`src/rtl/dino_pkg.sv`:
```
// Shared types and constants for the dino score counter slice.
package dino_pkg;

  typedef logic [3:0][3:0] bcd4_t;

  typedef enum logic {
    RUN    = 1'b0,
    FROZEN = 1'b1
  } score_state_e;

  localparam logic [15:0] SCORE_MAX_BCD = 16'h9999;

endpackage

```
`src/rtl/dino_score_counter_bcd_incr.sv`:
```
// Combinational 4-digit BCD +1; carry_o is set only when the input is 9999.
module bcd_incr
  import dino_pkg::*;
(
  input  bcd4_t val_i,
  output bcd4_t val_o,
  output logic  carry_o
);

  logic carry;

  always_comb begin
    carry = 1'b1;
    val_o = val_i;
    for (int i = 0; i < 4; i++) begin
      if (carry) begin
        if (val_i[i] == 4'd9) begin
          val_o[i] = 4'd0;
        end else begin
          val_o[i] = val_i[i] + 4'd1;
          carry    = 1'b0;
        end
      end
    end
    carry_o = carry;
  end

endmodule

```
`src/rtl/dino_score_counter.sv`:
```
// 4-digit BCD game score with prescaled ticks, saturation, blanking and display mux.
// DINO_HIGH_SCORE_EN adds the high-score register, commit on freeze and show_high_i mux.
module dino_score_counter
  import dino_pkg::*;
#(
  parameter int unsigned TICKS_PER_POINT = 1
) (
  input  logic        clk_i,
  input  logic        rst_ni,
  input  logic        tick_i,
  input  logic        freeze_i,
  input  logic        clear_i,
  input  logic        show_high_i,
  output logic        digit0_en_o,
  output logic        digit1_en_o,
  output logic        digit2_en_o,
  output logic        digit3_en_o,
  output logic [3:0]  digit0_o,
  output logic [3:0]  digit1_o,
  output logic [3:0]  digit2_o,
  output logic [3:0]  digit3_o,
  output logic [15:0] score_bcd_o,
  output logic [15:0] high_bcd_o,
  output logic        sat_o,
  output logic        running_o
);

  localparam logic [7:0] PRE_LAST = 8'(TICKS_PER_POINT - 1);

  score_state_e state_q;
  bcd4_t        score_q, score_d;
  bcd4_t        high_q;
  logic [7:0]   pre_q;
  logic         score_carry;
  bcd4_t        disp;

  bcd_incr u_incr (
    .val_i   (score_q),
    .val_o   (score_d),
    .carry_o (score_carry)
  );

  // Carry-out of +1 only happens at 9999, which doubles as the saturation flag.
  assign sat_o     = score_carry;
  assign running_o = (state_q == RUN);

  always_ff @(posedge clk_i) begin
    if (!rst_ni) begin
      state_q <= RUN;
      score_q <= '0;
      pre_q   <= '0;
    end else if (clear_i) begin
      state_q <= RUN;
      score_q <= '0;
      pre_q   <= '0;
    end else if (freeze_i) begin
      state_q <= FROZEN;
    end else if (tick_i && state_q == RUN && !score_carry) begin
      if (pre_q == PRE_LAST) begin
        pre_q   <= '0;
        score_q <= score_d;
      end else begin
        pre_q <= pre_q + 8'd1;
      end
    end
  end

`ifdef DINO_HIGH_SCORE_EN
  always_ff @(posedge clk_i) begin
    if (!rst_ni) begin
      high_q <= '0;
    end else if (!clear_i && freeze_i && state_q == RUN && score_q > high_q) begin
      high_q <= score_q;
    end
  end

  assign disp = show_high_i ? high_q : score_q;
`else
  logic unused_show_high;

  assign high_q           = '0;
  assign unused_show_high = show_high_i;
  assign disp             = score_q;
`endif

  assign score_bcd_o = score_q;
  assign high_bcd_o  = high_q;

  assign digit0_o = disp[0];
  assign digit1_o = disp[1];
  assign digit2_o = disp[2];
  assign digit3_o = disp[3];

  // Blanked digits keep driving 0; only the enables drop.
  assign digit3_en_o = |disp[3];
  assign digit2_en_o = |{disp[3], disp[2]};
  assign digit1_en_o = |{disp[3], disp[2], disp[1]};
  assign digit0_en_o = 1'b1;

endmodule

```
`config.mk`:
```
export PLATFORM = asap7
export DESIGN_NAME = dino_score_counter
export DESIGN_NICKNAME = d
export VERILOG_FILES = /design/src/rtl/dino_pkg.sv /design/src/rtl/dino_score_counter_bcd_incr.sv /design/src/rtl/dino_score_counter.sv
export SDC_FILE = /design/constraint.sdc
export NUM_CORES = 1
export LEC_CHECK = 0
export BUFFER_PORTS_ARGS = -buffer_cell BUFx2_ASAP7_75t_R
export CAP_MARGIN = 20
export CORE_UTILIZATION = 35
export CORNER = TC
export CTS_CLUSTER_DIAMETER = 30
export DETAILED_ROUTE_END_ITERATION = 6
export PLACE_DENSITY_LB_ADDON = 0.1
export SLEW_MARGIN = 10
export SYNTH_ARGS = -nofsm -noshare
export SYNTH_HDL_FRONTEND = slang
export SYNTH_SLANG_ARGS = --single-unit
```
`constraint.sdc`:
```
# times in ps, capacitances in fF
create_clock -name clk_i -period 280 [get_ports clk_i]
set_input_delay 28 -clock clk_i [delete_from_list [all_inputs] [get_ports clk_i]]
set_output_delay 28 -clock clk_i [all_outputs]
set_load 1 [all_outputs]
```
==> results of run 1 <==
-- tightest hold or removal path: cells and delay by family --
family                 cells  cell delay (ps)
and+or+nand+nor            1               25
AOI/OAI and AO/OA          1               14
buffers and inverters      1               16
-- layer usage --
layer / up-vias / global-route usage, % / routed length, um
M1: 801 / - / -
M2: 958 / 12.6 / 204
M3: 80 / 10.6 / 223
M4: 33 / 2.16 / 30
M5: 0 / 1.39 / 17
M6: 0 / 0 / 0
M7: - / 0 / 0
-- sequential cells by signal, indices dropped and copies added (netlist names) --
| signal | flops |
|---|---|
| pre_q | 8 |
| digit0_o | 4 |
| digit1_o | 4 |
| digit2_o | 4 |
| digit3_o | 4 |
| state_q | 1 |
-- cell type report --
class,instances,area (um2),area share [%]
clock buffers,4,0.292,0.937
inverters,26,1.20,3.84
multi-input cells,119,12.6,40.4
flip-flops and latches,25,7.29,23.4
well taps,60,1.75,5.62
tie cells,17,0.744,2.39
repair buffers,89,7.28,23.4
-- power by group through the flow --
stage	combinational (W)	sequential, W	clock [W]
finish	0.0000119	0.000105	0.0000459
global route	0.0000128	0.000105	0.0000498
CTS	0.0000116	0.000105	0.0000477
detailed placement	0.0000110	0.000110	0
global placement	0.0000110	0.000110	0
floorplan	0.0000123	0.000110	0
-- kinds of logic (layout without fill, tap and decap cells) --
logic type                count (synthesis)  after routing  share of synthesized area (%)
DFF                                      25             25                           29.8
buffers and inverters                    68            119                           18.9
and+or+nand+nor                          94             94                           37.0
AOI/OAI and AO/OA                        20             20                           10.6
other                                     2             17                          0.358
xor gates and xnor gates                  5              5                           3.34
-- cell usage in the layout (no fill, tap or decap), types with 8 or more instances in the layout --
master / n
NAND2x1: 14
OR3x1: 11
DFFHQNx1: 25
TIELOx1: 16
INVx1: 22
AND4x1: 8
AND3x1: 18
BUFx2: 43
OR4x1: 12
AND2x2: 9
BUFx3: 49
-- worst min path at each step --
stage,start,to,slack [ps],depth (start not counted)
floorplan,freeze_i,state_q,39,1
global placement,freeze_i,state_q,59,2
detailed placement,freeze_i,state_q,59,2
CTS,rst_ni,digit0_o[3],12,3
global route,freeze_i,state_q,12,3
finish,rst_ni,digit0_o[3],13,3
-- repair_timing --
item                       CTS  global route
setup buffers                6             5
hold endpoints to repair     1             0
hold buffers                 1             0
setup endpoints to repair    8            15
resized for setup            6             3
pin swaps                   10            20
-- stage by stage --
| step | setup WS (ps) | utilization, % | instance area [um2] | instances | hold slack (ps) |
|---|---|---|---|---|---|
| after floorplan | -0.320 | - | 25.1 | 229 | 38.9 |
| after global placement | -0.0826 | 43.9 | 29.5 | 324 | 59.0 |
| after detailed placement | 0.664 | 43.9 | 29.5 | 324 | 59.0 |
| after CTS | -20.5 | 45.3 | 30.5 | 335 | 12.2 |
| after global routing | -29.8 | 46.2 | 31.1 | 340 | 11.7 |
| final | -17.0 | 46.2 | 31.1 | 340 | 13.1 |
==> metrics, run 1 <==
Via density 5.51; FP Rows 30; final antenna-violating net count 0; Tightest Pin Transition 92.4 ps; Placer Congestion 0.513; Num CTS Buffers 3; core box area 67.4 um2; Buf/Inv on CP 4; fin. max-slew vios 0; Final min period 297 ps; clock buffer depth 2; Flop pwr share 64.6%; Tot GR Track Use 5.50%; RSZ-0062 raised after global routing true; slowest cell on the critical path DFFHQNx1; FF-to-FF End digit0_o[3]; crit path from digit3_o[1]; top post-synthesis cells by count 35 x BUFx2, 25 x DFFHQNx1, 24 x INVx1; register area share after synthesis 29.8%; most frequent cell after synthesis BUFx2; CP peak stage delay 66 ps; worst-skew pair later-pin latency 51 ps; critical path depth 7; Clk pin slew, worst setup/hold paths 42 ps; Final Hold Viols 0; # IOs 60; leading area contributor after synthesis DFFHQNx1; vias in the first global route 1828; GRT Residual Overflow 0; HPWL Detailed 379 um; Most common cell on crit path BUFx3; Starting Density 36.3%; outcome complete, but fails checks; max_cap viols 0; Crit Reg-Reg Startpoint digit3_o[1]; first-pass GRT wire length 783 um; Rel. slew slack 71.1%; DIE AREA 107 um2; crit path capture type output pin; Arr. time, crit path 269 ps; input/output buffers 41; Reg2Reg Setup Slack -13 ps; Via Count 1872; clk_skew 5.13 ps; Switching Fraction 23.9%; filler cell count in the final layout 399; Final period util 106%; Worst EP required 252 ps; count of cell types in the netlist 36; Clock Power Share 28.2%; P_sw 0.0000390 W; combinational share of power 7.3%; Clock H-tree levels 1; setup_tns -52.2 ps; WS Path Type reg2out; Syn-to-layout area delta 27.3%; Area contributors post-synth DFFHQNx1 30%, BUFx2 10%, AND3x1 6.4%, NAND2x1 5.4%, OR4x1 5.0%; PwrDens 5240 nW/um2; Finish-stage setup viols 5; Pint 0.000124 W; f_max 3370 MHz; critical path launch point type flop; routed len/inst 1.40 um; CTS tree done; Detailed Route Iter0 Violations 7; Die Y 10.4 um; Async SR Flop Fraction 0%; Root Driver BUFx2; largest net degree at the start of global routing 26; cell count of the worst reg-to-reg path 9; violated checks setup timing; Syn Area/Cell 0.114 um2; DRC 0; NumNets Final 287; Die X 10.4 um; crit-path cells BUFx3, NAND2x1, OR5x1, OR3x2, BUFx3, INVx2, BUFx3; Power Total 0.000163 W; maximum vdd drop 2110 uV; CTS Sinks 25; HP Class in2reg; Lkg Pwr 35.9 nW; share of layout cells above drive strength 1 45.7%; Seq cells post-synth 25; Routed WL 475 um; Worst setup endpoint sat_o; Synth warnings 1; delay-heaviest family, CP simple AND/OR/NAND/NOR gates; synthesized area 24.5 um2; Main synth FF type DFFHQNx1; CP Max Fanout 3; antenna fix cells 0; Yosys top cell area share 29.8%; worst setup margin -17.0 ps; Post-Synthesis Cells 214; Pre-antenna DRT Iters 2
No activity file was read; power rests on OpenSTA's default activity.
==> run 2, diff against run 1 <==
Settings changed: ABC_AREA set to 1, CTS_CLUSTER_DIAMETER 30 to 50, SETUP_SLACK_MARGIN set to 15.0.
==> metrics, run 2 <==
Rel. slew slack 62.6% (-8.5 points); FP Rows 33 (+10%); HPWL Detailed 421 um (+11%); Via density 5.43 (-1.4%); crit path capture type output pin; Worst EP required 252 ps (about the same); leading area contributor after synthesis DFFHQNx1; count of cell types in the netlist 29 (-19%); # IOs 60 (unchanged); Post-Synthesis Cells 253 (+18%); Root Driver BUFx2; Pre-antenna DRT Iters 3 (+1); Routed WL 584 um (+23%); Crit Reg-Reg Startpoint digit0_o[1]; RSZ-0062 raised after global routing true; most common cell after layout, fill and taps aside BUFx3; critical path launch point type flop; input/output buffers 41 (unchanged); max_cap viols 0 (unchanged); CTS Sinks 25 (unchanged); Syn-to-layout area delta 32.0%; FF-to-FF End digit3_o[1]; Seq cells post-synth 25 (unchanged); final antenna-violating net count 0 (unchanged); outcome complete, but fails checks; Starting Density 36.5% (+0.17 points); clock buffer depth 2 (unchanged); largest net degree at the start of global routing 14 (-46%); most frequent cell after synthesis BUFx2; PwrDens 4630 nW/um2 (-12%); Arr. time, crit path 268 ps (about the same); Yosys top cell area share 24.4% (-5.4 points); NumNets Final 331 (+15%); Tightest Pin Transition 120 ps (+27.1 ps); Area contributors post-synth DFFHQNx1 24%, AOI21x1 12%, NAND3x1 9.7%, BUFx2 8.6%, OAI21x1 7.4%; CP Max Fanout 2 (-1); Reg2Reg Setup Slack 9 ps (+21 ps); HP Class in2reg; Syn Area/Cell 0.118 um2 (+3.2%); GRT Residual Overflow 0 (unchanged); commonest cells after routing, fill and taps aside 44 x BUFx3, 43 x BUFx2, 31 x AOI21x1; worst-skew pair later-pin latency 52 ps (about the same); first-pass GRT wire length 889 um (+14%); cell count of the worst reg-to-reg path 9 (unchanged); Clock H-tree levels 1 (unchanged); fin. max-slew vios 0 (unchanged); DIE AREA 126 um2 (+18%); routed len/inst 1.50 um (+7.2%); Detailed Route Iter0 Violations 24 (+17); Final Hold Viols 0 (unchanged); Die Y 11.2 um (+8.4%); Hold Crit Depth 4 (+1); violated checks setup timing; Synth warnings 1 (unchanged); core box area 81.8 um2 (+21%); Async SR Flop Fraction 0% (unchanged); antenna fix cells 0 (unchanged); share of layout cells above drive strength 1 46.9% (+1.2 points); filler cell count in the final layout 448 (+12%); f_max 3380 MHz (+0.43%); CTS tree done; Final period util 106% (-0.45 points); hold slack 9.14 ps (-3.96 ps); Finish-stage setup viols 2 (-3); Via Count 2117 (+13%); Tot GR Track Use 5.39% (-0.11 points); Clk pin slew, worst setup/hold paths 47 ps (+4 ps); fin util 48.1% (+1.9 points); Final min period 296 ps (-1.27 ps); hold_sp freeze_i; clk_skew 5.84 ps (+0.711 ps); DRC 0 (unchanged); Lkg Pwr 41.9 nW (+17%); Placer Congestion 0.514 (about the same); WS Path Type reg2out; worst setup margin -15.7 ps (+1.27 ps); vias in the first global route 1991 (+8.9%); top post-synthesis cells by count 35 x BUFx2, 31 x AOI21x1, 25 x DFFHQNx1; Main synth FF type DFFHQNx1; Num CTS Buffers 3 (unchanged); Largest register FFs 8 (unchanged); Most flops, register pre_q; register area share after synthesis 24.4% (-5.4 points); synthesized area 29.8 um2 (+22%); Hold EP state_q; Die X 11.2 um (+8.4%); maximum vdd drop 1570 uV (-26%)
[run 2: cell count changes after synthesis, sizes merged, moves of 6 or more]
cell | before | now
OR4 | 13 | 1
AOI21 | 3 | 31
OAI21 | 5 | 19
OR3 | 12 | 5
AND2 | 11 | 5
INV | 26 | 34
AND3 | 19 | 6
NAND3 | 0 | 19
AND4 | 9 | 2
NOR2 | 7 | 25
[run 2: cells by family (layout without fill, tap and decap cells)]
family | after synthesis | after routing | synth area share (%)
AND/OR/NAND/NOR | 85 | 85 | 32.3
other | 2 | 17 | 0.293
AO/OA/AOI/OAI | 60 | 60 | 22.6
XOR/XNOR | 6 | 6 | 3.23
buffers and inverters | 75 | 131 | 17.2
flip-flops | 25 | 25 | 24.4
[run 2: area by class of cell]
type	count	area (um2)	area share, %
Inverter	34	1.75	4.44
Timing Repair Buffer	93	8.15	20.7
Tie cell	17	0.744	1.89
Sequential cell	25	7.30	18.5
Tap cell	66	1.92	4.89
Clock buffer	4	0.292	0.740
Multi-Input combinational cell	151	19.2	48.8
[run 2: report_power, final]
group          leakage (nW)   total, W  internal, W  switching [W]
registers              5.53   0.000106     0.000105    0.000000634
clock network         0.273  0.0000480    0.0000147      0.0000333
logic                  36.1  0.0000282   0.00000984      0.0000184
[run 2: layer usage]
metal | vias up | GRT usage [%] | routed length [um]
M5 | 0 | 2.08 | 23
M4 | 27 | 2.00 | 51
M3 | 95 | 9.71 | 269
M7 | - | 0 | 0
M2 | 1104 | 12.7 | 240
M1 | 891 | - | -
M6 | 0 | 0 | 0
[run 2: worst max-delay path, cell delays in order, from the launching register on]
cell	delay (ps)
DFFHQNx1	66
BUFx3	25
NAND2x2	9
OR3x1	33
OR4x1	39
OR2x2	26
BUFx3	17
[run 2: worst max-delay path by stage]
stage / startpoint / endpoint / slack, ps / cells after the start
after global routing: digit3_o[0] / digit1_en_o / -23 / 6
final: digit3_o[0] / digit1_en_o / -16 / 6
after floorplan: digit0_o[1] / pre_q[7] / 16 / 8
after CTS: digit3_o[0] / digit1_en_o / -17 / 6
after detailed placement: digit0_o[0] / digit1_o[3] / 18 / 8
after global placement: digit0_o[0] / digit0_o[3] / 17 / 8
[run 2: what timing repair did]
item                                    CTS  global route
hold endpoints to repair                  1             0
cloned                                    0             2
setup buffers                            14            17
gates resized for setup                   9            24
pin swaps                                 5            19
hold buffers                              1             0
endpoints found under the setup margin    9            23
[run 2: stage by stage]
step	total power (W)	instance area (um2)	worst slack (ps)	setup TNS, ps	instances
finish	0.000182	39.4	-15.7	-25.9	390
global route	0.000187	39.4	-22.6	-40.7	390
CTS	0.000179	35.6	-16.9	-16.9	371
detailed placement	0.000134	33.8	18.4	0	352
global placement	0.000134	33.8	17.3	0	352
floorplan	0.000133	30.5	15.9	0	268
